### config.mk
export PLATFORM = ihp-sg13g2
export DESIGN_NAME = kronos_rf_sb_flat
export DESIGN_NICKNAME = d
export VERILOG_FILES = /design/src/rtl/kronos_rf_sb_pkg.sv /design/src/rtl/kronos_rf_sb_if.sv /design/src/rtl/kronos_rf_sb_imm_decode.sv /design/src/rtl/kronos_rf_sb.sv /design/src/flat_wrapper.sv
export SDC_FILE = /design/constraint.sdc
export NUM_CORES = 2
export LEC_CHECK = 0
export BUFFER_PORTS_ARGS = -buffer_cell sg13g2_buf_2
export CAP_MARGIN = 20
export CORE_UTILIZATION = 60
export DETAILED_ROUTE_END_ITERATION = 16
export PLACE_DENSITY = 0.82
export SYNTH_ARGS = -nofsm -noshare
export SYNTH_HDL_FRONTEND = slang
export SYNTH_SLANG_ARGS = --single-unit
### constraint.sdc
create_clock -name clk -period 3.4 [get_ports clk]
set_clock_uncertainty 0.05 [all_clocks]
set_input_delay 0.51 -clock clk [delete_from_list [all_inputs] [get_ports clk]]
set_output_delay 0.51 -clock clk [all_outputs]
set_load 0.05 [all_outputs]
### src/rtl/kronos_rf_sb_pkg.sv
// Shared types and constants for the scoreboarded register file:
// RV32 base opcodes, register index width and the write-back port limit.
package kronos_rf_sb_pkg;

   localparam int REG_IDX_W = 5;
   localparam int NWR_MAX   = 3;

   typedef enum logic [6:0] {
      INSTR_LOAD  = 7'b00_000_11,
      INSTR_MISC  = 7'b00_011_11,
      INSTR_OPIMM = 7'b00_100_11,
      INSTR_AUIPC = 7'b00_101_11,
      INSTR_STORE = 7'b01_000_11,
      INSTR_OP    = 7'b01_100_11,
      INSTR_LUI   = 7'b01_101_11,
      INSTR_BR    = 7'b11_000_11,
      INSTR_JALR  = 7'b11_001_11,
      INSTR_JAL   = 7'b11_011_11,
      INSTR_SYS   = 7'b11_100_11
   } opcode_e;

   // Stores and branches are the only formats without a destination register
   function automatic logic has_rd(input logic [6:0] op);
      return !((op == INSTR_STORE) || (op == INSTR_BR));
   endfunction

endpackage

### src/rtl/kronos_rf_sb_if.sv
// Fetch/decode/write-back bundle of the scoreboarded register file.
// master: the pipeline around the RF; slave: the RF itself.
interface kronos_rf_sb_if #(parameter int NWR = 2);
   import kronos_rf_sb_pkg::*;

   logic [31:0]              instr_data;
   logic                     instr_vld;
   logic                     instr_rdy;
   logic                     dec_vld;
   logic                     dec_rdy;
   logic [31:0]              immediate;
   logic [31:0]              regrd_rs1;
   logic [31:0]              regrd_rs2;
   logic                     regrd_rs1_en;
   logic                     regrd_rs2_en;
   logic                     regrd_illegal;
   logic                     issue_en;
   logic [REG_IDX_W-1:0]     issue_sel;
   logic [NWR*32-1:0]        regwr_data;
   logic [NWR*REG_IDX_W-1:0] regwr_sel;
   logic [NWR-1:0]           regwr_en;

   modport master (
      output instr_data, instr_vld, dec_rdy, issue_en, issue_sel,
             regwr_data, regwr_sel, regwr_en,
      input  instr_rdy, dec_vld, immediate, regrd_rs1, regrd_rs2,
             regrd_rs1_en, regrd_rs2_en, regrd_illegal
   );

   modport slave (
      input  instr_data, instr_vld, dec_rdy, issue_en, issue_sel,
             regwr_data, regwr_sel, regwr_en,
      output instr_rdy, dec_vld, immediate, regrd_rs1, regrd_rs2,
             regrd_rs1_en, regrd_rs2_en, regrd_illegal
   );

endinterface

### src/rtl/kronos_rf_sb_imm_decode.sv
// Combinational immediate and source-enable decode for RV32I formats.
// Kept standalone so a compressed-instruction front end can reuse it.
module kronos_rf_sb_imm_decode
   import kronos_rf_sb_pkg::*;
(
   input  logic [31:0] instr,
   output logic [31:0] imm,
   output logic        rs1_en,
   output logic        rs2_en
);

   opcode_e opcode;
   assign opcode = opcode_e'(instr[6:0]);

   // Select the immediate format and the source enables from the opcode
   always_comb begin
      imm    = {{21{instr[31]}}, instr[30:20]};
      rs1_en = 1'b0;
      rs2_en = 1'b0;
      case (opcode)
         INSTR_OPIMM, INSTR_LOAD, INSTR_JALR: begin
            rs1_en = 1'b1;
         end
         INSTR_OP: begin
            rs1_en = 1'b1;
            rs2_en = 1'b1;
         end
         INSTR_STORE: begin
            imm    = {{21{instr[31]}}, instr[30:25], instr[11:7]};
            rs1_en = 1'b1;
            rs2_en = 1'b1;
         end
         INSTR_BR: begin
            imm    = {{20{instr[31]}}, instr[7], instr[30:25], instr[11:8], 1'b0};
            rs1_en = 1'b1;
            rs2_en = 1'b1;
         end
         INSTR_LUI, INSTR_AUIPC: begin
            imm = {instr[31:12], 12'b0};
         end
         INSTR_JAL: begin
            imm = {{12{instr[31]}}, instr[19:12], instr[20], instr[30:21], 1'b0};
         end
         INSTR_SYS: begin
            rs1_en = (instr[14] == 1'b0) && (instr[13:12] != 2'b00);
         end
         default: ;
      endcase
   end

endmodule

### src/rtl/kronos_rf_sb.sv
// Integer register file with operand latch, NWR write-back ports and a
// pending-write scoreboard that holds dec_vld low on source hazards.
module kronos_rf_sb
   import kronos_rf_sb_pkg::*;
#(
   parameter int NREG   = 32,
   parameter int NWR    = 2,
   parameter int BYPASS = 1
)(
   input  logic          clk,
   input  logic          rstz,
   kronos_rf_sb_if.slave bus
);

   localparam int IDX_W = $clog2(NREG);

   logic [31:0]              regs [NREG];
   logic [NWR-1:0]           wr_en;
   logic [NWR*REG_IDX_W-1:0] wr_sel;
   logic [NWR*32-1:0]        wr_data;

   logic [REG_IDX_W-1:0] rs1_idx, rs2_idx, rd_idx;
   logic [31:0]          dec_imm;
   logic                 dec_rs1_en, dec_rs2_en;
   logic [32:0]          rs1_fwd, rs2_fwd, lat1_fwd, lat2_fwd;
   logic [31:0]          rs1_rd, rs2_rd;
   logic                 illegal_nxt;

   logic                 reg_vld;
   logic                 illegal_q;
   logic [31:0]          imm_q, rs1_data_q, rs2_data_q;
   logic [REG_IDX_W-1:0] rs1_q, rs2_q;
   logic                 rs1_en_q, rs2_en_q;
   logic [NREG-1:0]      busy, busy_nxt;
   logic                 rs1_busy, rs2_busy;
   logic                 dec_vld, instr_rdy, accept;

   assign wr_en   = bus.regwr_en;
   assign wr_sel  = bus.regwr_sel;
   assign wr_data = bus.regwr_data;

   assign rs1_idx = bus.instr_data[19:15];
   assign rs2_idx = bus.instr_data[24:20];
   assign rd_idx  = bus.instr_data[11:7];

   function automatic logic out_of_range(input logic [REG_IDX_W-1:0] idx);
      return int'(idx) >= NREG;
   endfunction

   function automatic logic [IDX_W-1:0] trim(input logic [REG_IDX_W-1:0] idx);
      return idx[IDX_W-1:0];
   endfunction

   // Port-priority mux: {hit, data} of the highest-index port writing idx
   function automatic logic [32:0] wb_match(
      input logic [REG_IDX_W-1:0]     idx,
      input logic [NWR-1:0]           en,
      input logic [NWR*REG_IDX_W-1:0] sel,
      input logic [NWR*32-1:0]        data
   );
      logic [32:0] r;
      r = '0;
      for (int p = 0; p < NWR; p++)
         if (en[p] && (sel[p*REG_IDX_W +: REG_IDX_W] == idx))
            r = {1'b1, data[p*32 +: 32]};
      return r;
   endfunction

   kronos_rf_sb_imm_decode u_imm_decode (
      .instr  (bus.instr_data),
      .imm    (dec_imm),
      .rs1_en (dec_rs1_en),
      .rs2_en (dec_rs2_en)
   );

   // Read ports for the incoming instruction: zero, forwarded write-back, or the array
   always_comb begin
      rs1_fwd = wb_match(rs1_idx, wr_en, wr_sel, wr_data);
      rs2_fwd = wb_match(rs2_idx, wr_en, wr_sel, wr_data);
      if ((rs1_idx == '0) || out_of_range(rs1_idx))
         rs1_rd = '0;
      else if ((BYPASS != 0) && rs1_fwd[32])
         rs1_rd = rs1_fwd[31:0];
      else
         rs1_rd = regs[trim(rs1_idx)];
      if ((rs2_idx == '0) || out_of_range(rs2_idx))
         rs2_rd = '0;
      else if ((BYPASS != 0) && rs2_fwd[32])
         rs2_rd = rs2_fwd[31:0];
      else
         rs2_rd = regs[trim(rs2_idx)];
      illegal_nxt = (dec_rs1_en && out_of_range(rs1_idx))
                  | (dec_rs2_en && out_of_range(rs2_idx))
                  | (has_rd(bus.instr_data[6:0]) && out_of_range(rd_idx));
   end

   // Write-backs seen by operands already sitting in the latch
   always_comb begin
      lat1_fwd = wb_match(rs1_q, wr_en, wr_sel, wr_data);
      lat2_fwd = wb_match(rs2_q, wr_en, wr_sel, wr_data);
      if ((rs1_q == '0) || out_of_range(rs1_q)) lat1_fwd[32] = 1'b0;
      if ((rs2_q == '0) || out_of_range(rs2_q)) lat2_fwd[32] = 1'b0;
   end

   // Scoreboard next state: write-backs clear, a new issue sets and takes precedence
   always_comb begin
      busy_nxt = busy;
      for (int p = 0; p < NWR; p++)
         if (wr_en[p] && !out_of_range(wr_sel[p*REG_IDX_W +: REG_IDX_W]))
            busy_nxt[trim(wr_sel[p*REG_IDX_W +: REG_IDX_W])] = 1'b0;
      if (bus.issue_en && (bus.issue_sel != '0) && !out_of_range(bus.issue_sel))
         busy_nxt[trim(bus.issue_sel)] = 1'b1;
      busy_nxt[0] = 1'b0;
   end

   // Hazard check on the latched sources, purely from registered state
   always_comb begin
      rs1_busy = rs1_en_q && !out_of_range(rs1_q) && busy[trim(rs1_q)];
      rs2_busy = rs2_en_q && !out_of_range(rs2_q) && busy[trim(rs2_q)];
   end

   assign dec_vld   = reg_vld & ~rs1_busy & ~rs2_busy;
   assign instr_rdy = ~reg_vld | (dec_vld & bus.dec_rdy);
   assign accept    = bus.instr_vld & instr_rdy;

   // Register array writes; later ports override earlier ones, x0 and out-of-range dropped
   always_ff @(posedge clk) begin
      for (int p = 0; p < NWR; p++)
         if (wr_en[p] && (wr_sel[p*REG_IDX_W +: REG_IDX_W] != '0)
             && !out_of_range(wr_sel[p*REG_IDX_W +: REG_IDX_W]))
            regs[trim(wr_sel[p*REG_IDX_W +: REG_IDX_W])] <= wr_data[p*32 +: 32];
   end

   // Operand latch: capture on accept, otherwise track write-backs to latched sources
   always_ff @(posedge clk) begin
      if (accept) begin
         imm_q      <= dec_imm;
         rs1_data_q <= rs1_rd;
         rs2_data_q <= rs2_rd;
         rs1_q      <= rs1_idx;
         rs2_q      <= rs2_idx;
         rs1_en_q   <= dec_rs1_en;
         rs2_en_q   <= dec_rs2_en;
      end else if (reg_vld) begin
         if (lat1_fwd[32]) rs1_data_q <= lat1_fwd[31:0];
         if (lat2_fwd[32]) rs2_data_q <= lat2_fwd[31:0];
      end
   end

   // Latch valid, illegal flag and scoreboard, all cleared by reset
   always_ff @(posedge clk or negedge rstz) begin
      if (!rstz) begin
         reg_vld   <= 1'b0;
         illegal_q <= 1'b0;
         busy      <= '0;
      end else begin
         if (accept) begin
            reg_vld   <= 1'b1;
            illegal_q <= illegal_nxt;
         end else if (dec_vld && bus.dec_rdy) begin
            reg_vld <= 1'b0;
         end
         busy <= busy_nxt;
      end
   end

   assign bus.instr_rdy     = instr_rdy;
   assign bus.dec_vld       = dec_vld;
   assign bus.immediate     = imm_q;
   assign bus.regrd_rs1     = rs1_data_q;
   assign bus.regrd_rs2     = rs2_data_q;
   assign bus.regrd_rs1_en  = rs1_en_q;
   assign bus.regrd_rs2_en  = rs2_en_q;
   assign bus.regrd_illegal = illegal_q;

endmodule

### src/flat_wrapper.sv
// flat-port wrapper written by rule: the top's interface ports become plain ports
module kronos_rf_sb_flat import kronos_rf_sb_pkg::*;
#(
   parameter int NREG   = 32,
   parameter int NWR    = 2,
   parameter int BYPASS = 1
)
  (clk, rstz, bus_instr_data, bus_instr_vld, bus_dec_rdy, bus_issue_en, bus_issue_sel, bus_regwr_data, bus_regwr_sel, bus_regwr_en, bus_instr_rdy, bus_dec_vld, bus_immediate, bus_regrd_rs1, bus_regrd_rs2, bus_regrd_rs1_en, bus_regrd_rs2_en, bus_regrd_illegal);
  kronos_rf_sb_if #(.NWR(NWR)) bus_i ();
  input  logic clk;
  input  logic rstz;
  input wire logic [$bits(bus_i.instr_data)-1:0] bus_instr_data;
  input wire logic [$bits(bus_i.instr_vld)-1:0] bus_instr_vld;
  input wire logic [$bits(bus_i.dec_rdy)-1:0] bus_dec_rdy;
  input wire logic [$bits(bus_i.issue_en)-1:0] bus_issue_en;
  input wire logic [$bits(bus_i.issue_sel)-1:0] bus_issue_sel;
  input wire logic [$bits(bus_i.regwr_data)-1:0] bus_regwr_data;
  input wire logic [$bits(bus_i.regwr_sel)-1:0] bus_regwr_sel;
  input wire logic [$bits(bus_i.regwr_en)-1:0] bus_regwr_en;
  output wire logic [$bits(bus_i.instr_rdy)-1:0] bus_instr_rdy;
  output wire logic [$bits(bus_i.dec_vld)-1:0] bus_dec_vld;
  output wire logic [$bits(bus_i.immediate)-1:0] bus_immediate;
  output wire logic [$bits(bus_i.regrd_rs1)-1:0] bus_regrd_rs1;
  output wire logic [$bits(bus_i.regrd_rs2)-1:0] bus_regrd_rs2;
  output wire logic [$bits(bus_i.regrd_rs1_en)-1:0] bus_regrd_rs1_en;
  output wire logic [$bits(bus_i.regrd_rs2_en)-1:0] bus_regrd_rs2_en;
  output wire logic [$bits(bus_i.regrd_illegal)-1:0] bus_regrd_illegal;
  assign bus_i.instr_data = bus_instr_data;
  assign bus_i.instr_vld = bus_instr_vld;
  assign bus_i.dec_rdy = bus_dec_rdy;
  assign bus_i.issue_en = bus_issue_en;
  assign bus_i.issue_sel = bus_issue_sel;
  assign bus_i.regwr_data = bus_regwr_data;
  assign bus_i.regwr_sel = bus_regwr_sel;
  assign bus_i.regwr_en = bus_regwr_en;
  assign bus_instr_rdy = bus_i.instr_rdy;
  assign bus_dec_vld = bus_i.dec_vld;
  assign bus_immediate = bus_i.immediate;
  assign bus_regrd_rs1 = bus_i.regrd_rs1;
  assign bus_regrd_rs2 = bus_i.regrd_rs2;
  assign bus_regrd_rs1_en = bus_i.regrd_rs1_en;
  assign bus_regrd_rs2_en = bus_i.regrd_rs2_en;
  assign bus_regrd_illegal = bus_i.regrd_illegal;
  kronos_rf_sb #(.NREG(NREG), .NWR(NWR), .BYPASS(BYPASS)) u_core (.clk(clk), .rstz(rstz), .bus(bus_i));
endmodule
==> results.sh <==
export IMPL_port_buffers=217
export IMPL_combPwrFrac_pct=19.2
export IMPL_cts_root_buf="buf_16"
export IMPL_post_cts_setup_buffers=0
export IMPL_internal_power_mw=35.5
export IMPL_rows=126
export IMPL_violations="fanout limit"
export IMPL_grt_pass1_wl_mm=574
export IMPL_finalNetCount=9858
export IMPL_drive_above_1_share_pct=6.05
export IMPL_switchingPower_mw=11.2
export IMPL_cp_max_fo=8
export IMPL_fin_util_pct=68.1
export IMPL_synth_commonest_cells="dfrbpq_1 (1132), a21oi_1 (1108), o21ai_1 (721), nand2_1 (693), nor2_1 (657)"
export IMPL_synth_avg_cell_area_um2=17.3
export IMPL_ys_types=40
export IMPL_vdd_ir_drop_worst_mv=14.6
export IMPL_cts_buffers=191
export IMPL_first_iter_violations=8742
export IMPL_dieArea_mm2=0.264
export IMPL_synth_most_common_cell="dfrbpq_1"
export IMPL_synth_area_mm2=0.138
export IMPL_hold_buffers=0
export IMPL_route_detailed_drc=0
export IMPL_tns_ns=0
export IMPL_die_width_um=514
export IMPL_grt_overflow_total=0
export IMPL_period_share_pct=87.1
export IMPL_yosysWarningCount=2
export IMPL_antenna_cells=0
export IMPL_fmax_mhz=338
export IMPL_cp_cell_sequence="buf_1 > mux4_1 > mux2_1 > nand2_1 > nand3_1 > a221oi_1 > a21oi_2 > inv_4 > buf_2"
export IMPL_cts_resized=0
export IMPL_n_tap_cell=0
export IMPL_seqCellArea_mm2=0.0555
export IMPL_finalMaxSlewViolations=0
export IMPL_die_h_um=514
export IMPL_hpwl_mm=319
export IMPL_core_area_mm2=0.228
export IMPL_max_stage_delay_ns=0.30
export IMPL_fillers=9985
export IMPL_outcome="complete, but fails checks"
export IMPL_drt_pass1_iter_count=6
export IMPL_drv_fanout=1
export IMPL_yosysTopAreaCell="dfrbpq_1"
export IMPL_cp_required_ns=2.84
export IMPL_place_congestion=0.616
export IMPL_ys_top_cells_by_area="dfrbpq_1 (40%), mux4_1 (13%), mux2_1 (8.1%)"
export IMPL_cellLeakagePower_nw=5670
export IMPL_hp_class="input port to register"
export IMPL_dr_total_vias=72700
export IMPL_hold_violations=0
export IMPL_clockBufferDepth=4
export IMPL_rsz0062_at_grt="no"
export IMPL_maxCapViolations=0
export IMPL_yosysTopAreaCellShare_pct=40.3
export IMPL_tritoncts="done"
export IMPL_clk_pin_slew_worst_paths_ns=0.02
export IMPL_critical_path_class="register to primary output"
export IMPL_ys_ff_latch=1132
export IMPL_start_kind="register"
export IMPL_slew_headroom_pct=63.3
export IMPL_swShare_pct=24.0
export IMPL_initial_core_util_pct=60.4
export IMPL_syn_to_final_growth_pct=12.7
export IMPL_arrival_ns=2.40
export IMPL_routed_via_density=7.46
export IMPL_avgRoutedWirePerCell_um=41.8
export IMPL_worst_pin_slew_ns=0.921
export IMPL_pwr_share_seq_pct=52.4
export IMPL_cts_sinks=1132
export IMPL_grt_max_degree=17
export IMPL_h_tree_depth=5
export IMPL_setup_viol=0
export IMPL_grt_antenna_before_repair=0
export IMPL_power_density_mw_per_mm2=301
export IMPL_multi_input_comb_area_mm2=0.0697
export IMPL_ys_flop_type="dfrbpq_1"
export IMPL_cp_end_kind="primary output"
export IMPL_period_minus_slack_ns=2.96
export IMPL_totalWireLength_mm=407
export IMPL_syn_inst=7947
export IMPL_ioPinCount=219
export IMPL_track_usage_pct=19.1
export IMPL_first_global_vias=66800
export IMPL_insertion_delay_ns=0.44
export IMPL_ant_nets=0
export IMPL_power_frac_clock_pct=28.5
export IMPL_hold_ws_ns=0.236
export IMPL_synth_seq_area_share_pct=40.3
export IMPL_slowest_stage="dfrbpq_1"
==> cell families (layout without fill, tap and decap cells) <==
group	Yosys count	count (layout)	share of synthesized area, %
other cells	2	1101	0.0105
mux	1069	1069	20.7
flops	1132	1132	40.3
simple gates	2316	2316	13.7
compound gates	2246	2246	15.8
buf+inv	1142	1849	9.18
xor+xnor	40	40	0.421
==> worst max-delay path: cells and delay by family (launching register included) <==
kind | cells | cell delay [ns]
AND/OR/NAND/NOR | 2 | 0.17
buffers and inverters | 3 | 0.58
flip-flops | 1 | 0.30
AO/OA/AOI/OAI | 2 | 0.49
multiplexers | 2 | 0.42
==> final timing paths <==
check                              startpoint                       end  slack [ns]  depth (start not counted)
max                           u_core.rs2_q[0]             bus_instr_rdy        0.44                          9
min                        bus_instr_data[31]  u_core.bus.immediate[31]        0.24                          2
max reg2reg                   u_core.rs2_q[0]   u_core.bus.regrd_rs2[3]        0.55                         10
min reg2reg                   u_core.busy[27]           u_core.busy[27]        0.25                          2
max in group asynchronous                rstz            u_core.reg_vld        2.49                          3
min in group asynchronous                rstz           u_core.busy[22]        0.26                          1
==> registers in the layout (all words and copies together), names as in the netlist <==
name                     cells
u_core.bus.regrd_rs1_en      1
u_core.reg_vld               1
u_core.bus.immediate        32
u_core.bus.regrd_rs2        32
u_core.regs                992
u_core.bus.regrd_rs1        32
u_core.rs2_q                 5
u_core.busy                 31
u_core.rs1_q                 5
u_core.bus.regrd_rs2_en      1
==> cell usage in the layout (no fill, tap or decap), drive strengths merged <==
cell    count
dfrbpq   1132
nor4       16
or3         2
and3        8
and4        7
a22oi     223
xor2       24
o21ai     721
inv        76
a21oi    1110
nand2b     46
nand3      61
nand3b     12
nor2b     637
or2        10
buf      1773
a21o       53
or4         8
mux4      454
nand4      25
nand2     693
mux2      615
a221oi    139
tiehi    1100
nor2      660
xnor2      16
nor3       89
and2       42
tielo       1
==> power by group through the flow <==
| stage | registers, mW | logic (mW) | clock network [mW] |
|---|---|---|---|
| global placement | 24.2 | 8.20 | 0 |
| floorplan | 23.9 | 6.32 | 0 |
| CTS | 24.3 | 8.67 | 13.1 |
| global route | 24.6 | 9.46 | 13.6 |
| detailed placement | 24.4 | 8.53 | 0 |
| finish | 24.5 | 8.96 | 13.3 |
==> routing by layer <==
metal | wire (µm) | global-route usage (%) | share of wire [%]
Metal5 | 9740 | 1.12 | 2.4
Metal2 | 163000 | 42.2 | 40
Metal3 | 182000 | 31.2 | 45
Metal4 | 52600 | 3.12 | 13
==> final cells by class <==
cell class	count	share of cell area (%)
Tie cell	1101	5.15
Clock buffer	205	5.99
Inverter	75	0.268
Clock inverter	1	0.00701
Sequential cell	1132	35.7
Multi-Input combinational cell	5671	44.9
Timing Repair Buffer	1568	8.03
==> per-stage QoR <==
step           std cells  total power, mW  cell area, µm²  setup WS (ns)
6_report            9753             46.7          155000          0.439
3_3_place_gp        9547             32.4          146000          0.459
5_1_grt             9753             47.7          155000          0.315
4_1_cts             9753             46.1          155000          0.399
2_1_floorplan       9046             30.2          146000           1.40
3_5_place_dp        9547             32.9          146000          0.406
No activity file was read; power rests on OpenSTA's default activity.
